===== src/rtl/sop_pkg.sv =====
// Shared literal encoding, FSM states and the per-variable literal test
// used by the sum-of-products stream evaluator.
package sop_pkg;

  localparam logic [1:0] LIT_DC   = 2'b00;
  localparam logic [1:0] LIT_NEG  = 2'b01;
  localparam logic [1:0] LIT_POS  = 2'b10;
  localparam logic [1:0] LIT_NONE = 2'b11;

  typedef enum logic [1:0] {
    IDLE  = 2'd0,
    ACCUM = 2'd1,
    HOLD  = 2'd2
  } state_t;

  // A literal pair is satisfied when it does not exclude the variable's value.
  function automatic logic sop_lit_ok(input logic [1:0] lit, input logic v);
    logic ok;
    case (lit)
      LIT_DC:   ok = 1'b1;
      LIT_NEG:  ok = ~v;
      LIT_POS:  ok = v;
      LIT_NONE: ok = 1'b0;
      default:  ok = 1'b0;
    endcase
    return ok;
  endfunction

endpackage


===== src/rtl/sop_stream_eval_if.sv =====
// Handshake bundle for sop_stream_eval: input vector load, product-term
// stream and result drain, plus status.
interface sop_stream_eval_if #(
  parameter int WIDTH        = 8,
  parameter int MAX_PRODUCTS = 8
);
  localparam int CW = $clog2(MAX_PRODUCTS + 1);

  logic                   a_valid;
  logic                   a_ready;
  logic [WIDTH-1:0]       a_data;
  logic                   chain;
  logic                   t_valid;
  logic                   t_ready;
  logic [2*(WIDTH+1)-1:0] t_data;
  logic                   t_last;
  logic                   y_valid;
  logic                   y_ready;
  logic                   y;
  logic [CW-1:0]          term_cnt;
  logic                   overflow;

  modport master (
    output a_valid, a_data, chain, t_valid, t_data, t_last, y_ready,
    input  a_ready, t_ready, y_valid, y, term_cnt, overflow
  );

  modport slave (
    input  a_valid, a_data, chain, t_valid, t_data, t_last, y_ready,
    output a_ready, t_ready, y_valid, y, term_cnt, overflow
  );

endinterface


===== src/rtl/sop_term_match.sv =====
// Combinational product-term test: a term hits when every variable's
// 2-bit literal accepts that variable's value.
module sop_term_match
  import sop_pkg::*;
#(
  parameter int NVARS = 9
) (
  input  logic [2*NVARS-1:0] term,
  input  logic [NVARS-1:0]   vars,
  output logic               hit
);

  logic [NVARS-1:0] lit_ok;

  generate
    for (genvar gi = 0; gi < NVARS; gi++) begin : g_lit
      assign lit_ok[gi] = sop_lit_ok(term[2*gi +: 2], vars[gi]);
    end
  endgenerate

  assign hit = &lit_ok;

endmodule


===== src/rtl/sop_stream_eval.sv =====
// Sequential SOP evaluator: latch A, OR one product term per cycle, hold Y
// until drained. The top variable is the previous Y when chaining split SOPs.
module sop_stream_eval
  import sop_pkg::*;
#(
  parameter int WIDTH        = 8,
  parameter int MAX_PRODUCTS = 8
) (
  input logic            clk,
  input logic            rst,
  sop_stream_eval_if.slave bus
);

  localparam int CW = $clog2(MAX_PRODUCTS + 1);
  localparam logic [CW-1:0] MAX_CNT = CW'(MAX_PRODUCTS);

  state_t           state_reg, state_next;
  logic [WIDTH-1:0] a_reg, a_next;
  logic             partial_reg, partial_next;
  logic             acc_reg, acc_next;
  logic             y_reg, y_next;
  logic [CW-1:0]    cnt_reg, cnt_next;
  logic             ovf_reg, ovf_next;
  logic             term_hit;

  sop_term_match #(
    .NVARS(WIDTH + 1)
  ) u_match (
    .term(bus.t_data),
    .vars({partial_reg, a_reg}),
    .hit (term_hit)
  );

  always_ff @(posedge clk) begin
    if (rst) begin
      state_reg   <= IDLE;
      a_reg       <= '0;
      partial_reg <= 1'b0;
      acc_reg     <= 1'b0;
      y_reg       <= 1'b0;
      cnt_reg     <= '0;
      ovf_reg     <= 1'b0;
    end else begin
      state_reg   <= state_next;
      a_reg       <= a_next;
      partial_reg <= partial_next;
      acc_reg     <= acc_next;
      y_reg       <= y_next;
      cnt_reg     <= cnt_next;
      ovf_reg     <= ovf_next;
    end
  end

  always_comb begin
    state_next   = state_reg;
    a_next       = a_reg;
    partial_next = partial_reg;
    acc_next     = acc_reg;
    y_next       = y_reg;
    cnt_next     = cnt_reg;
    ovf_next     = ovf_reg;
    case (state_reg)
      IDLE: begin
        if (bus.a_valid) begin
          a_next       = bus.a_data;
          partial_next = bus.chain & y_reg;
          acc_next     = 1'b0;
          cnt_next     = '0;
          state_next   = ACCUM;
        end
      end
      ACCUM: begin
        if (bus.t_valid) begin
          acc_next = acc_reg | term_hit;
          // Counter saturates; the extra term still contributes to Y.
          if (cnt_reg == MAX_CNT) begin
            ovf_next = 1'b1;
          end else begin
            cnt_next = cnt_reg + CW'(1);
          end
          if (bus.t_last) begin
            y_next     = acc_reg | term_hit;
            state_next = HOLD;
          end
        end
      end
      HOLD: begin
        if (bus.y_ready) begin
          state_next = IDLE;
        end
      end
      default: state_next = IDLE;
    endcase
  end

  // Handshake outputs decode registered state only.
  assign bus.a_ready  = (state_reg == IDLE);
  assign bus.t_ready  = (state_reg == ACCUM);
  assign bus.y_valid  = (state_reg == HOLD);
  assign bus.y        = y_reg;
  assign bus.term_cnt = cnt_reg;
  assign bus.overflow = ovf_reg;

endmodule


===== src/flat_wrapper.sv =====
// flat-port wrapper written by rule: the top's interface ports become plain ports
module sop_stream_eval_flat import sop_pkg::*;
#(
  parameter int WIDTH        = 8,
  parameter int MAX_PRODUCTS = 8
)
  (clk, rst, bus_a_valid, bus_a_data, bus_chain, bus_t_valid, bus_t_data, bus_t_last, bus_y_ready, bus_a_ready, bus_t_ready, bus_y_valid, bus_y, bus_term_cnt, bus_overflow);
  sop_stream_eval_if #(.WIDTH(WIDTH), .MAX_PRODUCTS(MAX_PRODUCTS)) bus_i ();
  input logic clk;
  input logic rst;
  input wire logic [$bits(bus_i.a_valid)-1:0] bus_a_valid;
  input wire logic [$bits(bus_i.a_data)-1:0] bus_a_data;
  input wire logic [$bits(bus_i.chain)-1:0] bus_chain;
  input wire logic [$bits(bus_i.t_valid)-1:0] bus_t_valid;
  input wire logic [$bits(bus_i.t_data)-1:0] bus_t_data;
  input wire logic [$bits(bus_i.t_last)-1:0] bus_t_last;
  input wire logic [$bits(bus_i.y_ready)-1:0] bus_y_ready;
  output wire logic [$bits(bus_i.a_ready)-1:0] bus_a_ready;
  output wire logic [$bits(bus_i.t_ready)-1:0] bus_t_ready;
  output wire logic [$bits(bus_i.y_valid)-1:0] bus_y_valid;
  output wire logic [$bits(bus_i.y)-1:0] bus_y;
  output wire logic [$bits(bus_i.term_cnt)-1:0] bus_term_cnt;
  output wire logic [$bits(bus_i.overflow)-1:0] bus_overflow;
  assign bus_i.a_valid = bus_a_valid;
  assign bus_i.a_data = bus_a_data;
  assign bus_i.chain = bus_chain;
  assign bus_i.t_valid = bus_t_valid;
  assign bus_i.t_data = bus_t_data;
  assign bus_i.t_last = bus_t_last;
  assign bus_i.y_ready = bus_y_ready;
  assign bus_a_ready = bus_i.a_ready;
  assign bus_t_ready = bus_i.t_ready;
  assign bus_y_valid = bus_i.y_valid;
  assign bus_y = bus_i.y;
  assign bus_term_cnt = bus_i.term_cnt;
  assign bus_overflow = bus_i.overflow;
  sop_stream_eval #(.WIDTH(WIDTH), .MAX_PRODUCTS(MAX_PRODUCTS)) u_core (.clk(clk), .rst(rst), .bus(bus_i));
endmodule

===== config.mk =====
export PLATFORM = ihp-sg13g2
export DESIGN_NAME = sop_stream_eval_flat
export DESIGN_NICKNAME = d
export VERILOG_FILES = /design/src/rtl/sop_pkg.sv /design/src/rtl/sop_stream_eval_if.sv /design/src/rtl/sop_term_match.sv /design/src/rtl/sop_stream_eval.sv /design/src/flat_wrapper.sv
export SDC_FILE = /design/constraint.sdc
export NUM_CORES = 1
export LEC_CHECK = 0
export ABC_AREA = 1
export BUFFER_PORTS_ARGS = -buffer_cell sg13g2_buf_2
export CAP_MARGIN = 0
export CELL_PAD_IN_SITES_DETAIL_PLACEMENT = 2
export CELL_PAD_IN_SITES_GLOBAL_PLACEMENT = 2
export CORE_ASPECT_RATIO = 1.2
export CORE_MARGIN = 20
export CORE_UTILIZATION = 30
export CTS_BUF_LIST = sg13g2_buf_8
export CTS_CLUSTER_SIZE = 8
export DETAILED_ROUTE_END_ITERATION = 8
export GPL_TIMING_DRIVEN = 1
export PLACE_DENSITY_LB_ADDON = 0.1
export SETUP_SLACK_MARGIN = 0.1
export SYNTH_ARGS = -nofsm -noshare
export SYNTH_HDL_FRONTEND = slang
export SYNTH_HIERARCHICAL = 1
export SYNTH_SLANG_ARGS = --single-unit
export TNS_END_PERCENT = 100

===== constraint.sdc =====
create_clock -name clk -period 1 [get_ports clk]
set_input_delay 0.15 -clock clk [delete_from_list [all_inputs] [get_ports clk]]
set_output_delay 0.15 -clock clk [all_outputs]
set_load 0.03 [all_outputs]

After elaboration in Yosys (flattened, before gate mapping)
Cells that the tools add are included.
{"block": "classes", "mux": 21, "div_mod_pow": 0, "order_cmp": 0, "addsub": 1, "shifts": 0, "eq_ne": 35, "n_mul": 0, "n_bitwise": 11, "n_reduce_logical": 18}
{"op": "$eq 2x2->1 const B", "n": 19}
{"op": "$pmux 1 s4", "n": 9}
{"op": "$eq 2x1->1 const B", "n": 10}
{"op": "$logic_not 2->1", "n": 10}
{"op": "$mux 4", "n": 3}
{"op": "$ne 2x2->1 const B", "n": 5}
{"op": "$not 1->1", "n": 9}
{"op": "$reduce_and 3->1", "n": 3}
{"op": "$reduce_and 9->1", "n": 1}
{"op": "$mux 2", "n": 4}
{"op": "$pmux 4 s2", "n": 1}
{"op": "$reduce_and 4->1", "n": 2}
{"op": "$pmux 2 s3", "n": 1}
{"op": "$add 4x1->4 const B", "n": 1}
{"op": "$eq 4x4->1 const B", "n": 1}
{"op": "$mux 1", "n": 2}
{"op": "$pmux 1 s2", "n": 1}
{"op": "$reduce_and 2->1", "n": 1}
{"op": "$reduce_bool 2->1", "n": 1}
{"op": "$and 1x1->1", "n": 1}
{"op": "$or 1x1->1", "n": 1}
{"block": "totals", "rom_bits": 0, "ff_bits": 18, "elab_cells": 93, "memories": 0, "in_bits": 33, "latch_bits": 0, "ramBits": 0}

Longest topological paths before layout
{"block": "depth", "depth_word": 6, "ltp_mapped": 9, "depth_no_buf": 9}

Modules after synthesis
Netlist, hierarchy kept.
{"mod": "sop_stream_eval", "area_per_inst_um2": 1640.2, "n_inst": 1, "cells_each": 113}
{"mod": "sop_term_match", "area_per_inst_um2": 323.0, "n_inst": 1, "cells_each": 39}

Worst setup path before layout
No wires, ideal clock.
{"block": "synth_timing", "path_kind": "reg2reg", "start": "register u_core.state_reg[0]", "end": "register u_core.cnt_reg[3], in the netlist u_core/bus.term_cnt[3]", "required_ps": 879, "n_path_buf": 0, "stages_incl_launch_ff": 8, "slack_ps": 88, "period_less_slack_ps": 912, "t_arrival_ps": 791, "path_cell_list": "dfrbpq_1 > nor2_2 > nand2_2 > nand2_2 > nand2_2 > nor2b_2 > nor2b_1 > nor2_1"}
{"block": "synth_via", "elab_chain_cells": 3, "word_cells_on_any_way": 8}
{"element": "start, declared", "line": "sop_stream_eval.sv:17", "rtl": "state_t state_reg, state_next;"}
{"element": "start signal, assigned", "line": "sop_stream_eval.sv:44", "rtl": "state_reg <= state_next;"}
{"element": "$logic_not 2->1 (*)"}
{"element": "named net bus_a_ready", "line": "flat_wrapper.sv:18", "rtl": "output wire logic [$bits(bus_i.a_ready)-1:0] bus_a_ready;"}
{"element": "$ne 2x2->1 (no line) / $reduce_bool 2->1 (equally long branches)"}
{"element": "$reduce_and 4->1 (no line)"}
{"element": "end signal, assigned", "line": "sop_stream_eval.sv:49", "rtl": "cnt_reg <= cnt_next;"}
{"element": "end, declared", "line": "sop_stream_eval.sv:22", "rtl": "logic [CW-1:0] cnt_reg, cnt_next;"}
The timed path passes the listed nets; every way through them passes the cells marked *.
A chain may end at the register's enable or synchronous reset.

Worst setup path in the final report
{"block": "layout_timing", "start": "register u_core.a_reg[3]", "end": "register u_core.acc_reg"}
{"block": "layout_via", "elab_chain_cells": 6}
{"element": "start, declared", "line": "sop_stream_eval.sv:18", "rtl": "logic [WIDTH-1:0] a_reg, a_next;"}
{"element": "start signal, assigned", "line": "sop_stream_eval.sv:45", "rtl": "a_reg <= a_next;"}
{"element": "$not 1->1", "line": "sop_pkg.sv:21", "rtl": "LIT_NEG: ok = ~v;"}
{"element": "$pmux 1 s4 (*)", "line": "sop_pkg.sv:19", "rtl": "case (lit)"}
{"element": "$reduce_and 9->1 (*)", "line": "sop_term_match.sv:21", "rtl": "assign hit = &lit_ok;"}
{"element": "named net u_core.term_hit", "line": "sop_stream_eval.sv:24", "rtl": "logic term_hit;"}
{"element": "$or 1x1->1 (*)", "line": "sop_stream_eval.sv:74", "rtl": "acc_next = acc_reg | term_hit;"}
{"element": "$mux 1 (*)", "line": "sop_stream_eval.sv:73", "rtl": "if (bus.t_valid) begin"}
{"element": "$pmux 1 s2 (*)", "line": "sop_stream_eval.sv:62", "rtl": "case (state_reg)"}
{"element": "end signal, assigned", "line": "sop_stream_eval.sv:47", "rtl": "acc_reg <= acc_next;"}
{"element": "end, declared", "line": "sop_stream_eval.sv:20", "rtl": "logic acc_reg, acc_next;"}
The timed path passes the listed nets; every way through them passes the cells marked *. The select of a mux whose other input is x is not followed.

==> results_dict.tcl <==
set metrics [dict create \
    status "finished, final reports clean" \
    detail-route-antenna-nets 0 \
    routed_via_density 4.75 \
    clk_pin_slew_ns 0.03 \
    hold_slack_ns 0.186 \
    ys_top_cells_by_area "dfrbpq_1 45%, nand2_1 13%, a21oi_1 7.4%, inv_1 5.5%, o21ai_1 4.6%" \
    core_area_sq_um 6110 \
    multi_input_area_sq_um 967 \
    post-route-min-period_ns 0.934 \
    slew_headroom_pct 93.6 \
    metal3_length_um 1980 \
    vias 1102 \
    slew_violations 0 \
    cp-end-kind "flip-flop" \
    drt-initial-drc-count 76 \
    total_leakage_power_nw 213 \
    track_usage_pct 5.00 \
    drc 0 \
    required_ns 1.02 \
    irDropWorstVdd_mv 4.16 \
    die_w_um 114 \
    cts_tree "done" \
    crit_arrival_ns 0.95 \
    fmax_mhz 1070 \
    drv_fanout 0 \
    place_congestion 0.490 \
    grt_overflow 0 \
    finalSetupViolCount 0 \
    synth_most_common_cell "nand2_1" \
    seq_area_sq_um 902 \
    skew_ns 0.00424 \
    synth_top_area_share_pct 44.9 \
    drive_above_1_share_pct 42.2 \
    metal4WireLength_um 26 \
    area_growth_syn_to_layout_pct 42.8 \
    dp_hpwl_um 4240 \
    fillerInstances 447 \
    grt_pass1_vias 1232 \
    htreeDepth 2 \
    drt_pass1_iterations 4 \
    cts_sinks 18 \
    grt_start_max_net_pins 9 \
    hold_buffers 0 \
    synth_common_cells "34 x nand2_1, 20 x inv_1, 18 x dfrbpq_1, 16 x a21oi_1, 12 x nor2_1" \
    yosys.cell_types.count 20 \
    hp-class "in2reg" \
    placed_cells 213 \
    port_buffers 41 \
    worst_setup_path_start_kind "flip-flop" \
    row_count 22 \
    hold_viol 0 \
    finalCritPeriodShare_pct 93.4 \
    drv.max_cap_violation_count 0 \
    synth_warnings 5 \
    start_util_pct 32.1 \
    netlist_instances 152 \
    syn_area_per_cell_sq_um 12.9 \
    largest_reg_flops 8 \
    fin_cells 232 \
    grt_pass1_wl_um 7780 \
    ys.flop_type "dfrbpq_1" \
    antenna_found_initial 0 \
    netlist_area_sq_um 1960 \
    worstSkewPairLatency_ns 0.14 \
    ys_ff_latch 18 \
    ios 42 \
    die_h_um 129 \
    wl_metal2_um 3250 \
    clockRootBuffer "buf_8" \
    fp.dieArea_sq_um 14600 \
    post_drt_wl_per_cell_um 22.6 \
    path_class "reg2reg" \
    fin_setup_tns_ns 0 \
    worstMarginPinSlew_ns 0.160 \
    nWellTaps 0 \
    finalCoreUtilization_pct 45.9 \
    nets 264 \
    synth_area_leader_cell "dfrbpq_1" \
    powerDensity_nw_per_um2 686 \
    wirelength_um 5250 \
    rsz0062_at_grt "true" \
    clock_path_buffers 2 \
    diodes 0 \
    numCtsBuffers 5 \
    yosysSeqAreaShare_pct 44.9 \
    path_max_fanout 3 \
]
[critical path, cell delays in order, from the launching register on]
cell and delay (ns):
dfrbpq_2 0.19, nand2_1 0.06, nand2_2 0.06, nor3_2 0.10, nor2b_2 0.12, or2_1 0.10
nand3_1 0.10, a21oi_1 0.08
[cell families (layout without fill, tap and decap cells)]
family          count (synthesis)  after routing  synth area share (%)
other cells                     1             18                 0.370
compound gates                 27             27                  12.7
flops                          18             18                  44.9
buf+inv                        28             91                  8.60
simple gates                   78             78                  33.5
[cell type report]
type                    instances  area share (%)
flip-flops and latches         18            32.2
inverters                      26            5.57
repair buffers                 57            18.3
multi-input cells             105            34.5
clock inverters                 3           0.583
clock buffers                   5            4.21
tie cells                      18            4.66
[where the power goes]
part	total, W	internal [W]	switching [W]
combinational	0.000265	0.000118	0.000147
clock	0.000600	0.000377	0.000222
sequential	0.00106	0.00103	0.0000245
total	0.00192	0.00153	0.000394
[cells in the final DEF (no fill, tap or decap), drive strengths merged]
cell type	count
nor3	4
o21ai	10
nor2b	3
buf	62
dfrbpq	18
nor2	16
or2	1
a21o	1
nand2b	5
nand3	7
a21oi	16
tiehi	18
inv	29
nand2	42
[stage by stage]
stage / power, W / instance area, sq um / worst slack [ns]
global route: 0.00200 / 2800 / 0.00145
global placement: 0.00127 / 2480 / 0.0660
CTS: 0.00191 / 2690 / 0.0555
detailed placement: 0.00128 / 2480 / 0.0358
finish: 0.00192 / 2800 / 0.0655
floorplan: 0.00118 / 2090 / 0.105
[path summary, 6_finish.rpt]
path	from	end	slack [ns]	depth (start not counted)
max	u_core/a_reg[3]$_SDFFE_PP0P_	u_core/acc_reg$_SDFFE_PP0P_	0.07	7
min	rst	u_core/acc_reg$_SDFFE_PP0P_	0.19	2
max reg2reg	u_core/a_reg[3]$_SDFFE_PP0P_	u_core/acc_reg$_SDFFE_PP0P_	0.07	7
min reg2reg	u_core/bus.overflow$_SDFFE_PP0P_	u_core/bus.overflow$_SDFFE_PP0P_	0.29	2
[layer usage]
| metal | vias to the layer above | global-route usage, % | part of all wire [%] |
|---|---|---|---|
| Metal4 | 0 | 0 | 0.50 |
| Metal5 | - | 0 | 0 |
| Metal2 | 472 | 14.0 | 62 |
| Metal3 | 6 | 6.94 | 38 |
| Metal1 | 624 | - | - |
[repair_timing]
action,in CTS,in global routing
endpoints found under the setup margin,5,12
resized for setup,18,14
setup buffers,3,8
pin swaps,6,13
Note: power is estimated with default switching activity, not from simulation.
